### config.mk
export PLATFORM = asap7
export DESIGN_NAME = pc_sequencer
export DESIGN_NICKNAME = d
export VERILOG_FILES = /design/src/rtl/pc_sequencer.sv
export SDC_FILE = /design/constraint.sdc
export NUM_CORES = 1
export LEC_CHECK = 0
export BUFFER_PORTS_ARGS = -buffer_cell BUFx3_ASAP7_75t_R
export CORE_MARGIN = 1.5
export CORE_UTILIZATION = 55
export CORNER = TC
export CTS_CLUSTER_DIAMETER = 10
export DETAILED_ROUTE_END_ITERATION = 10
export PLACE_DENSITY = 0.77
export SKIP_LAST_GASP = 1
export SLEW_MARGIN = 40
export SYNTH_ARGS = -nofsm -noshare
export SYNTH_HDL_FRONTEND = slang
export SYNTH_SLANG_ARGS = --single-unit
### constraint.sdc
# times in ps, capacitances in fF
create_clock -name CLK -period 473 [get_ports CLK]
set_input_delay 70.95 -clock CLK [delete_from_list [all_inputs] [get_ports CLK]]
set_output_delay 70.95 -clock CLK [all_outputs]
set_load 0.5 [all_outputs]
### src/rtl/pc_sequencer.sv
`default_nettype none
// ============================================================================
// Module   : pc_sequencer
// Purpose  : Program-counter sequencer for the fetch path. Holds the current
//            instruction address and computes the next one from increment,
//            jump, call and return requests. Calls and returns use a small
//            return-address stack. A one-way RUN -> HALTED state freezes all
//            activity until the next reset.
// Ports    : CLK          rising-edge clock
//            RST_N        asynchronous active-low reset
//            STALL        hold PC, stack and flags this cycle
//            JUMP         PC <- TARGET
//            CALL         push PC+1, then PC <- TARGET
//            RET          PC <- popped return address
//            HALT         enter HALTED (left only by reset)
//            TARGET       jump/call destination
//            PC           current instruction address (registered)
//            PC_INC       PC+1 modulo 2^ADDR_WIDTH (combinational)
//            HALTED       high while halted
//            STACK_EMPTY  return stack holds no entries
//            STACK_OVF    sticky: CALL made while the stack was full
//            STACK_UNF    sticky: RET made while the stack was empty
// Revision : 1.0  initial release
// ============================================================================
module pc_sequencer #(
    parameter int                    ADDR_WIDTH  = 11,
    parameter int                    STACK_DEPTH = 4,
    parameter logic [ADDR_WIDTH-1:0] RESET_ADDR  = '0
) (
    input  logic                  CLK,
    input  logic                  RST_N,
    input  logic                  STALL,
    input  logic                  JUMP,
    input  logic                  CALL,
    input  logic                  RET,
    input  logic                  HALT,
    input  logic [ADDR_WIDTH-1:0] TARGET,
    output logic [ADDR_WIDTH-1:0] PC,
    output logic [ADDR_WIDTH-1:0] PC_INC,
    output logic                  HALTED,
    output logic                  STACK_EMPTY,
    output logic                  STACK_OVF,
    output logic                  STACK_UNF
);

    // Index width addresses the entries; the pointer needs one extra bit so
    // that "full" (pointer == STACK_DEPTH) is distinguishable from "empty".
    localparam int IDX_W = $clog2(STACK_DEPTH);
    localparam int SP_W  = IDX_W + 1;

    localparam logic [SP_W-1:0]       SP_ONE   = SP_W'(1);
    localparam logic [SP_W-1:0]       SP_FULL  = SP_W'(STACK_DEPTH);
    localparam logic [IDX_W-1:0]      IDX_ONE  = IDX_W'(1);
    localparam logic [ADDR_WIDTH-1:0] ADDR_ONE = ADDR_WIDTH'(1);

    localparam logic [0:0] ST_RUN    = 1'b0;
    localparam logic [0:0] ST_HALTED = 1'b1;

    logic [0:0]            state_q, state_d;
    logic [ADDR_WIDTH-1:0] pc_q, pc_d;
    logic [SP_W-1:0]       sp_q, sp_d;
    logic                  ovf_q, ovf_d;
    logic                  unf_q, unf_d;

    logic [ADDR_WIDTH-1:0] stack_q [STACK_DEPTH];

    logic [ADDR_WIDTH-1:0] pc_inc;
    logic [IDX_W-1:0]      push_idx;
    logic [IDX_W-1:0]      pop_idx;
    logic                  push_en;
    logic                  stack_full;
    logic                  stack_empty;
    logic                  active;

    assign pc_inc      = pc_q + ADDR_ONE;
    assign stack_full  = (sp_q == SP_FULL);
    assign stack_empty = (sp_q == '0);
    // When full, the low index bits are zero, so subtracting one still
    // lands on the last entry.
    assign push_idx    = sp_q[IDX_W-1:0];
    assign pop_idx     = sp_q[IDX_W-1:0] - IDX_ONE;
    // A request is acted on only when running, not halting this edge and
    // not stalled; HALT and STALL swallow every lower-priority request.
    assign active      = (state_q == ST_RUN) && !HALT && !STALL;

    // ------------------------------------------------------------------
    // State register
    // ------------------------------------------------------------------
    always_ff @(posedge CLK or negedge RST_N) begin
        if (!RST_N) begin
            state_q <= ST_RUN;
            pc_q    <= RESET_ADDR;
            sp_q    <= '0;
            ovf_q   <= 1'b0;
            unf_q   <= 1'b0;
        end else begin
            state_q <= state_d;
            pc_q    <= pc_d;
            sp_q    <= sp_d;
            ovf_q   <= ovf_d;
            unf_q   <= unf_d;
        end
    end

    // Stack storage has no reset: entries beyond the pointer are never read.
    always_ff @(posedge CLK) begin
        if (push_en) begin
            stack_q[push_idx] <= pc_inc;
        end
    end

    // ------------------------------------------------------------------
    // Next-state logic
    // ------------------------------------------------------------------
    always_comb begin
        state_d = state_q;
        case (state_q)
            ST_RUN:    if (HALT) state_d = ST_HALTED;
            ST_HALTED: state_d = ST_HALTED;
            default:   state_d = ST_RUN;
        endcase
    end

    // ------------------------------------------------------------------
    // PC / stack update, priority RET > CALL > JUMP > increment
    // ------------------------------------------------------------------
    always_comb begin
        pc_d    = pc_q;
        sp_d    = sp_q;
        ovf_d   = ovf_q;
        unf_d   = unf_q;
        push_en = 1'b0;
        if (active) begin
            if (RET) begin
                if (!stack_empty) begin
                    pc_d = stack_q[pop_idx];
                    sp_d = sp_q - SP_ONE;
                end else begin
                    pc_d  = pc_inc;
                    unf_d = 1'b1;
                end
            end else if (CALL) begin
                pc_d = TARGET;
                if (!stack_full) begin
                    push_en = 1'b1;
                    sp_d    = sp_q + SP_ONE;
                end else begin
                    ovf_d = 1'b1;
                end
            end else if (JUMP) begin
                pc_d = TARGET;
            end else begin
                pc_d = pc_inc;
            end
        end
    end

    // ------------------------------------------------------------------
    // Outputs
    // ------------------------------------------------------------------
    always_comb begin
        PC          = pc_q;
        PC_INC      = pc_inc;
        HALTED      = (state_q == ST_HALTED);
        STACK_EMPTY = stack_empty;
        STACK_OVF   = ovf_q;
        STACK_UNF   = unf_q;
    end

endmodule
`default_nettype wire

; ---- Word level (Yosys, flattened, before mapping)
; Memory sizes are Yosys's and may differ from the RTL's.
; Cells that the tools add are included.
[classes]
eq_ne = 3
n_reduce_logical = 9
mux = 16
add_sub_neg = 4
n_bitwise = 2
[ops]
columns = op, count
row1 = two-way mux 11 bit, 4
row2 = two-way mux 3 bit, 4
row3 = "adder 11 x 1 -> 11 bit, second input constant", 1
row4 = AND reduction 4 bit, 2
row5 = two-way mux 1 bit, 7
row6 = "!= test 2 bit, second input constant", 2
row7 = "adder 3 x 1 -> 3 bit, second input constant", 1
row8 = "== test 3 bit, second input constant", 1
row9 = logical NOT 3 bit, 1
row10 = AND reduction 3 bit, 1
row11 = "subtractor 3 x 1 -> 3 bit, second input constant", 1
row12 = logical AND 1 bit, 2
row13 = logical NOT 1 bit, 2
row14 = inverter 1 bit, 2
row15 = case mux 1 bit (2 select lines), 1
row16 = nonzero test 2 bit, 1
row17 = "subtractor 2 x 1 -> 2 bit, second input constant", 1
[totals]
mem_count = 1
in_bits = 18
ramBits = 44
elab_cells = 40
reg_bits = 17
out_inout_bits = 26
[mem_list]
columns = memory, depth, width, rd, rd_clocked_by_memory_dff, wr, line
row1 = stack_q, 4, 11, 1, 0, 1, 65  ; logic [ADDR_WIDTH-1:0] stack_q [STACK_DEPTH];

; ---- Longest topological paths before layout
; Gate-level depths: netlist of run 1.
[depth]
depth_word = 7
ltp_mapped = 7
mapped_depth_nobuf = 6

; ---- Least setup slack after synthesis of run 1
; Ideal clock, no wire load.
[synth_timing]
kind = reg2out
from = reg pc_q[0], in the netlist PC[0]
to = out PC_INC[10]
setup_slack_ps = 175.8
n_path_buf = 2
path_stages_with_launch = 6
required_ps = 402.0
arrival_time_ps = 226.3
path_cell_list = DFFASRHQNx1 BUFx6f OR4x1 BUFx6f OR4x1 XNOR2x1
[synth_between]
elab_chain_len = 1
[synth_lines]
columns = item, line
row1 = start: declaration, 60  ; logic [ADDR_WIDTH-1:0] pc_q, pc_d;
row2 = start signal: assignment, 98  ; pc_q <= pc_d;
row3 = adder 11 x 1 -> 11 bit, 75  ; assign pc_inc = pc_q + ADDR_ONE;
row4 = end: declaration, 39  ; output logic [ADDR_WIDTH-1:0] PC_INC,
; No other way between the ends.

; ---- Final worst setup path of run 1
; Same ends and word-level chain as after synthesis.

==> run_results.csv, run 1 <==
group,metric,value,unit
synth,synth_cell_type_count,33,
grt,first_global_vias,3158,
power,netSwitchingPower,0.07685,mW
sta,grt_setup_unrepaired,"no",
worst_setup_path,critPathKind,"reg -> out",
die,die-area,151.3,µm²
worst_setup_path,crit_required,402,ps
sta,setup_viol,0,
worst_setup_path,cpMaxStageDelayCell,"DFFASRHQNx1",
cts,cts_tree,"built",
route,drc,0,
die,ios,44,
synth,syn_area_per_cell,0.1296,µm²
grt,grt_max_degree,40,
cts,cts_buffer_depth,2,
power,swShare,24.16,%
synth,synth_area,47.56,µm²
power,ir_drop,0.002197,V
power,p_int,0.2412,mW
cts,post-cts-setup-buffers,0,
worst_setup_path,worstSetupEndpointType,"output pin",
final_layout,drive_gt1_share,42.09,%
power,power.total,0.3181,mW
sta,tns,0,ps
sta,finalHoldViolCount,0,
route,firstDrtPassIters,4,
power,power.leakage,54.55,nW
route,antenna_left,0,
synth,yosys.area.top_type,"DFFHQNx1",
cts,htree_num_levels,3,
synth,synth_top_cell_area_share,26.98,%
cts,clock_sinks,61,
route,wire_per_inst,1.950,µm
worst_setup_path,cp_common_cell,"OR4x1",
die,core,82.27,µm²
synth,synth_seq_cells,61,
sta,tightest_slew,120.5,ps
sta,finClkSkew,6.143,ps
die,die_y,12.30,µm
synth,ys_seq_area_share,40.53,%
die,start_util,57.81,%
grt,grt_use_total,7.909,%
run,max_cap_viol_count,0,
synth,synthTopCellsByArea,"DFFHQNx1 27%, NAND2x1 14%, DFFASRHQNx1 14%, OA21x2 11%, OA211x2 6.1%",
final_layout,stdcell_area,55.54,µm²
power,seqPwrFrac,45.7,%
worst_setup_path,cp_max_fo,11,
synth,yosysMostFrequentCell,"NAND2x1",
synth,async_flop_share,27.87,%
placed_design,place_hpwl,681.7,µm
run_status,status,"finished, final reports clean",
cts,ctsRootBufferMaster,"BUFx2",
placed_design,placed_area,52.63,µm²
synth,synth_cells,367,
min_path,worstHoldPathType,"in -> async",
final_layout,synthToLayoutAreaGrowth,16.77,%
worst_setup_path,cpPeakStageDelay,101,ps
worst_setup_path,cp.arrival,362,ps
sta,slew_viol_final,0,
synth,ys_top_cells_by_count,"74 x NAND2x1, 53 x OA21x2, 44 x DFFHQNx1",
cts,cts_resized,0,
synth,ys_warn_count,1,
sta,slew_headroom,62.34,%
sta,fin_crit_sh,91.45,%
grt,gr-total-overflow,0,
sta,min_period,432.6,ps
power,p_per_area,5727,nW/µm²
power,combPwrFrac,9.3,%
worst_setup_path,crit_chain,"OR4x1, OR4x1, XNOR2x1, BUFx3",
route,first_iter_violations,75,
sta,fmax,2.312,GHz
worst_setup_path,critPathLaunchType,"flop",
power,p_clk_share,45.0,%
die,rows,33,
route,vias,3461,
cts,cts_made_buffers,9,
die,die_w,12.30,µm
placed_design,place_congestion,0.5575,
final_layout,nets,443,
route,viasPerCell,6.978,
cts,clk_pin_slew,33,ps
cts,clk_latency,64,ps
grt,grt_pass1_wl,1540,µm
synth,synth_flop_cell,"DFFHQNx1",
final_layout,diodes,0,
route,routed_wl,967,µm
placed_design,port_buffers,43,
[cell usage in the layout, fill, tap and decap left out, drive strengths merged]
master / count
AND2: 14
AND3: 2
AND4: 1
AO21: 11
AO221: 2
AO222: 1
AO32: 2
AOI21: 2
AOI211: 1
BUF: 67
DFFASRHQN: 17
DFFHQN: 44
INV: 45
NAND2: 74
NAND3: 2
NOR2: 1
NOR3: 1
OA21: 53
OA211: 25
OA22: 1
OA222: 2
OA33: 2
OAI21: 7
OR2: 3
OR3: 17
OR4: 4
OR5: 1
TIEHI: 17
XNOR2: 10
XOR2: 1
[cell families after synthesis]
logic type,synth area share (%)
XOR/XNOR,3.740
other,0.09197
AND/OR/NAND/NOR,22.75
flip-flops,40.53
AO/OA/AOI/OAI,25.23
buffers and inverters,7.664
[critical path: cells and delay by family, from the launching register on]
family / cells / cell delay, ps
simple gates: 2 / 132
buf+inv: 1 / 26
flops: 1 / 101
xor+xnor: 1 / 38
[sequential cells by signal, summed over array words and instances, names as in the netlist]
name       flops
HALTED         1
PC            11
STACK_OVF      1
STACK_UNF      1
sp_q           3
stack_q       44
[final timing paths]
path | start | endpoint | slack [ps] | depth (start not counted)
max in group asynchronous | RST_N | PC[10] | 431 | 2
worst min-delay path | RST_N | PC[2] | 18 | 2
worst max register to register | sp_q[1] | sp_q[2] | 120 | 6
worst min register to register | STACK_OVF | STACK_OVF | 54 | 1
min in group CLK | HALT | HALTED | 22 | 3
worst max-delay path | PC[0] | PC_INC[10] | 40 | 4
[stage by stage]
step,std cells,worst slack (ps),hold slack (ps),utilization [%]
floorplan,383,175.8,49.79,-
global placement,472,122.1,56.41,63.65
detailed placement,474,116.2,55.61,63.97
CTS,490,42.61,2.567,66.63
global route,496,26.89,15.97,67.50
finish,496,40.43,17.89,67.50
[layout make-up]
type | count | area (µm²)
tie | 17 | 0.7436
clock buffer | 14 | 2.012
timing repair buffer | 53 | 4.913
inverter | 43 | 1.895
sequential | 61 | 19.27
tap | 66 | 1.925
clock inverter | 2 | 0.1750
fill | 434 | 26.74
multi-input combinational | 240 | 24.60
[power groups by stage]
| stage | logic, mW | clock network [mW] | registers, mW |
|---|---|---|---|
| 2_1_floorplan | 0.0224 | 0 | 0.150 |
| 3_3_place_gp | 0.0293 | 0 | 0.151 |
| 3_5_place_dp | 0.0294 | 0 | 0.151 |
| 4_1_cts | 0.0295 | 0.143 | 0.145 |
| 5_1_grt | 0.0312 | 0.148 | 0.145 |
| 6_report | 0.0297 | 0.143 | 0.145 |
[layer usage]
| metal | part of all wire, % | track usage, % | routed length, µm | vias to the layer above |
|---|---|---|---|---|
| M4 | 9.3 | 2.169 | 90 | 35 |
| M7 | 0 | 0 | 0 | - |
| M3 | 48 | 15.87 | 463 | 209 |
| M5 | 4.0 | 2.751 | 39 | 0 |
| M1 | - | - | - | 1330 |
| M2 | 39 | 17.64 | 373 | 1887 |
| M6 | 0 | 0 | 0 | 0 |
[repair_timing]
action                     4_1_cts  5_1_grt
hold endpoints to repair         0        2
hold buffers                     0        1
setup endpoints to repair        0        0
No activity file was read; power rests on OpenSTA's default activity.
==> inputs of run 2 (changes only) <==
--- a/config.mk
+++ b/config.mk
@@ -7,11 +7,11 @@
 export LEC_CHECK = 0
 export BUFFER_PORTS_ARGS = -buffer_cell BUFx3_ASAP7_75t_R
 export CORE_MARGIN = 1.5
-export CORE_UTILIZATION = 55
+export CORE_UTILIZATION = 59
 export CORNER = TC
 export CTS_CLUSTER_DIAMETER = 10
 export DETAILED_ROUTE_END_ITERATION = 10
-export PLACE_DENSITY = 0.77
+export PLACE_DENSITY = 0.82
 export SKIP_LAST_GASP = 1
 export SLEW_MARGIN = 40
 export SYNTH_ARGS = -nofsm -noshare
==> constraint.sdc (replaced) <==
# times in ps, capacitances in fF
create_clock -name CLK -period 480 [get_ports CLK]
set_input_delay 72 -clock CLK [delete_from_list [all_inputs] [get_ports CLK]]
set_output_delay 72 -clock CLK [all_outputs]
set_load 0.5 [all_outputs]
==> run_results.csv, run 2 (same netlist as run 1, synthesis figures left out) <==
group,metric,value,unit
run_status,status,"finished, final reports clean",
worst_setup_path,cpPeakStageDelay,101,ps
worst_setup_path,critPathLaunchType,"flop",
worst_setup_path,cp_num_buf_inv,1,
worst_setup_path,crit_chain,"OR4x1, OR4x1, XNOR2x1, BUFx3",
cts,clk_latency,65,ps
worst_setup_path,cp.arrival,364,ps
run,max_cap_viol_count,0,
power,ir_drop,0.001996,V
route,drc,0,
worst_setup_path,cp_common_cell,"OR4x1",
worst_setup_path,rr_worst_depth,5,
grt,gr-total-overflow,0,
route,vias,3392,
sta,grt_setup_unrepaired,"no",
placed_design,port_buffers,43,
cts,cts_tree,"built",
worst_setup_path,r2r-start,"PC[0]",
min_path,worstHoldPathType,"in -> async",
final_layout,layout.cells.most_common_list,"74 x NAND2x1, 53 x OA21x2, 46 x BUFx3, 44 x DFFHQNx1, 42 x INVx1",
cts,post-cts-setup-buffers,0,
worst_setup_path,critPathKind,"reg -> out",
die,die_y,11.98,µm
worst_setup_path,critPathLaunch,"PC[0]",
sta,fmax,2.296,GHz
final_layout,diodes,0,
worst_setup_path,cp_max_fo,11,
power,p_per_area,4792,nW/µm²
route,viasPerCell,6.866,
placed_design,place_congestion,0.5566,
die,die_w,11.98,µm
final_layout,regMostFlops,"stack_q",
worst_setup_path,reg2reg_slack,139,ps
route,firstDrtPassIters,4,
sta,slew_viol_final,0,
grt,grt_use_total,8.099,%
sta,finalHoldViolCount,0,
worst_setup_path,reg2reg_to,"PC[10]",
route,antenna_left,0,
sta,fin_crit_sh,90.74,%
worst_setup_path,worstSetupEndpointType,"output pin",
cts,clk_pin_slew,35,ps
cts,htree_num_levels,3,
cts,cts_made_buffers,9,
route,wire_per_inst,1.929,µm
sta,min_period,435.5,ps
die,ios,44,
final_layout,largest_register_ffs,44,
power,power.total,0.2615,mW
final_layout,synthToLayoutAreaGrowth,14.71,%
die,core,77.45,µm²
die,die-area,143.5,µm²
route,route.m4.wl,93,µm
final_layout,utilization,70.44,%
grt,grt_pass1_wl,1541,µm
power,power.leakage,52.91,nW
die,rows,32,
sta,tightest_slew,113.5,ps
cts,cts_buffer_depth,2,
final_layout,nets,443,
sta,tns,0,ps
sta,slew_headroom,64.53,%
sta,setup_viol,0,
placed_design,place_hpwl,694.6,µm
final_layout,mostFrequentLayoutCell,"NAND2x1",
grt,first_global_vias,3196,
worst_setup_path,cpMaxStageDelayCell,"DFFASRHQNx1",
route,wl_m2,350,µm
cts,ctsRootBufferMaster,"BUFx2",
die,start_util,61.41,%
route,first_iter_violations,91,
worst_setup_path,crit_required,408,ps
final_layout,drive_gt1_share,42.09,%
route,wl_m3,478,µm
cts,clock_sinks,61,
route,routed_wl,953,µm
grt,grt_max_degree,32,
sta,finClkSkew,5.947,ps
worst_setup_path,critical_path.top_delay_family,"simple AND/OR/NAND/NOR gates",
sta,hold_ws,16.29,ps
==> run 2: cell type report <==
| cell class | count | area (µm²) |
|---|---|---|
| clock buffers | 9 | 0.6561 |
| clock inverters | 7 | 0.6124 |
| fillers | 416 | 22.89 |
| inverters | 43 | 1.895 |
| multi-input cells | 240 | 24.60 |
| flip-flops and latches | 61 | 19.27 |
| well taps | 64 | 1.866 |
| tie cells | 17 | 0.7436 |
| repair buffers | 53 | 4.913 |
==> run 2: power by group <==
| group | switching (mW) | leakage [nW] | internal, mW |
|---|---|---|---|
| clock network | 0.0625 | 1.33 | 0.0263 |
| registers | 0.00333 | 12.4 | 0.140 |
| logic | 0.0131 | 39.2 | 0.0166 |
==> run 2: metrics by stage <==
stage	instances	cell area [µm²]	setup slack [ps]
after CTS	491	54.22	47.48
after global routing	494	54.56	29.07
after floorplan	383	48.26	181.7
after global placement	471	52.40	129.2
final	494	54.56	44.47
after detailed placement	475	52.95	121.6
==> run 2: worst max path at each step <==
| stage | endpoint | slack [ps] | depth (start not counted) |
|---|---|---|---|
| 2_1_floorplan | PC_INC[10] | 182 | 5 |
| 3_3_place_gp | PC_INC[10] | 129 | 4 |
| 3_5_place_dp | PC_INC[10] | 122 | 4 |
| 4_1_cts | PC_INC[10] | 47 | 4 |
| 5_1_grt | PC_INC[10] | 29 | 4 |
| 6_report | PC_INC[10] | 44 | 4 |
==> run 2: per-layer routing <==
| metal | share of wire (%) | global-route usage (%) | vias up |
|---|---|---|---|
| M7 | 0 | 0 | - |
| M4 | 9.8 | 2.703 | 30 |
| M2 | 37 | 17.41 | 1846 |
| M6 | 0 | 0 | 0 |
| M5 | 3.3 | 2.223 | 0 |
| M1 | - | - | 1330 |
| M3 | 50 | 16.90 | 186 |
==> run 2: what timing repair did <==
item / in CTS / in global routing
resized for setup: 0 / 0
endpoints found under the hold margin: 0 / 17
hold buffers: 0 / 1
==> inputs of run 3 (changes only) <==
--- a/config.mk
+++ b/config.mk
@@ -6,12 +6,14 @@
 export NUM_CORES = 1
 export LEC_CHECK = 0
 export BUFFER_PORTS_ARGS = -buffer_cell BUFx3_ASAP7_75t_R
+export CAP_MARGIN = 10
 export CORE_MARGIN = 1.5
-export CORE_UTILIZATION = 59
+export CORE_UTILIZATION = 60
 export CORNER = TC
+export CTS_BUF_LIST = BUFx8_ASAP7_75t_R
 export CTS_CLUSTER_DIAMETER = 10
 export DETAILED_ROUTE_END_ITERATION = 10
-export PLACE_DENSITY = 0.82
+export PLACE_DENSITY = 0.83
 export SKIP_LAST_GASP = 1
 export SLEW_MARGIN = 40
 export SYNTH_ARGS = -nofsm -noshare
==> run_results.csv, run 3 (same netlist as run 1, synthesis figures left out) <==
group,metric,value,unit
cts,ctsRootBufferMaster,"BUFx8",
sta,finClkSkew,3.443,ps
die,die_y,11.90,µm
worst_setup_path,crit_chain,"OR4x1, OR4x1, XNOR2x1, BUFx3",
placed_design,port_buffers,43,
worst_setup_path,critPathKind,"reg -> out",
sta,finalHoldViolCount,0,
power,combPwrFrac,9.6,%
grt,grt_max_degree,29,
final_layout,mostFrequentLayoutCell,"NAND2x1",
worst_setup_path,cp_max_fo,11,
final_layout,regMostFlops,"stack_q",
route,first_iter_violations,95,
sta,fmax,2.382,GHz
worst_setup_path,cp.arrival,348,ps
power,seqPwrFrac,47.5,%
placed_design,placed_area,52.95,µm²
cts,cts_tree,"built",
placed_design,place_congestion,0.5508,
worst_setup_path,reg2reg_slack,141,ps
sta,slew_headroom,64.59,%
route,drc,0,
cts,cts_buffer_depth,2,
sta,setup_viol,0,
final_layout,nets,442,
cts,cts_made_buffers,9,
final_layout,drive_gt1_share,41.72,%
run,max_cap_viol_count,0,
route,viasPerCell,7.028,
cts,clk_pin_slew,15,ps
run_status,status,"finished, final reports clean",
placed_design,place_hpwl,700.5,µm
cts,post-cts-setup-buffers,0,
route,routed_wl,934,µm
route,wl_m3,465,µm
final_layout,n_fill_cell,408,
die,ios,44,
die,start_util,62.16,%
sta,min_period,419.7,ps
final_layout,utilization,72.29,%
sta,slew_viol_final,0,
power,p_int,0.2272,mW
worst_setup_path,cpPeakStageDelay,94,ps
die,rows,32,
worst_setup_path,cpMaxStageDelayCell,"DFFASRHQNx1",
power,p_per_area,5519,nW/µm²
final_layout,stdcell_area,55.32,µm²
sta,tightest_slew,113.3,ps
worst_setup_path,cp_common_cell,"OR4x1",
power,ir_drop,0.001815,V
route,vias,3465,
route,wire_per_inst,1.895,µm
min_path,worstHoldPathType,"in -> async",
route,route.m4.wl,97,µm
worst_setup_path,r2r-start,"PC[0]",
worst_setup_path,critPathLaunchType,"flop",
final_layout,largest_register_ffs,44,
grt,gr-total-overflow,0,
route,firstDrtPassIters,3,
final_layout,layout.cells.most_common_list,"74 x NAND2x1, 53 x OA21x2, 46 x BUFx3, 44 x DFFHQNx1, 43 x INVx1",
sta,grt_setup_unrepaired,"no",
power,netSwitchingPower,0.07800,mW
cts,cts-hold-fix-buffers,0,
final_layout,diodes,0,
grt,grt_use_total,8.402,%
worst_setup_path,crit_required,408,ps
worst_setup_path,worstSetupEndpointType,"output pin",
final_layout,seqCellArea,19.27,µm²
sta,fin_crit_sh,87.45,%
die,die_w,11.90,µm
power,swShare,25.55,%
cts,htree_num_levels,3,
cts,clock_sinks,61,
sta,tns,0,ps
grt,first_global_vias,3212,
route,wl_m2,333,µm
route,antenna_left,0,
die,core,76.52,µm²
cts,clk_latency,53,ps
grt,grt_pass1_wl,1505,µm
power,p_clk_share,42.9,%
final_layout,multi_input_area,24.60,µm²
worst_setup_path,reg2reg_to,"PC[10]",
die,die-area,141.7,µm²
cts,cts_resized,0,
worst_setup_path,rr_worst_depth,5,
power,power.leakage,54.22,nW
final_layout,synthToLayoutAreaGrowth,16.31,%
[run 3: critical path, delay by kind of cell, from the launching register on]
kind                      cells  cell delay [ps]
xor gates and xnor gates      1               39
and+or+nand+nor               2              132
buffers and inverters         1               27
DFF                           1               94
[run 3: routing by layer]
layer	global-route usage, %	vias to the layer above	share of wire, %
M4	2.878	39	10
M7	0	-	0
M1	-	1328	-
M6	0	0	0
M3	17.07	206	50
M5	2.816	0	4.1
M2	18.12	1892	36
[run 3: how the worst max path moves through the flow]
stage	from	endpoint	slack (ps)	cells past startpoint
after global placement	PC[0]	PC_INC[10]	128	4
after global routing	PC[0]	PC_INC[10]	52	4
after CTS	PC[0]	PC_INC[10]	63	4
after detailed placement	PC[0]	PC_INC[10]	122	4
final	PC[0]	PC_INC[10]	60	4
after floorplan	PC[0]	PC_INC[10]	182	5
[run 3: power by group through the flow]
stage	combinational, mW	clock (mW)	sequential [mW]
after CTS	0.0293	0.132	0.145
after floorplan	0.0221	0	0.148
after detailed placement	0.0291	0	0.149
final	0.0293	0.131	0.145
after global placement	0.0289	0	0.149
after global routing	0.0307	0.137	0.145
[run 3: per-stage QoR]
stage	power, mW	std cells	hold WS, ps	setup slack (ps)
2_1_floorplan	0.1702	383	50.84	181.7
3_3_place_gp	0.1777	471	56.21	128.2
3_5_place_dp	0.1780	475	57.16	121.9
4_1_cts	0.3059	491	19.23	63.42
5_1_grt	0.3123	493	18.91	51.77
6_report	0.3053	493	18.70	60.25
[run 3: cell type report]
type,instances,share of cell area (%)
multi-input combinational,240,44.47
sequential,61,34.84
timing repair buffer,52,8.751
inverter,43,3.426
tap,64,3.374
clock buffer,9,2.847
tie,17,1.344
clock inverter,7,0.9489
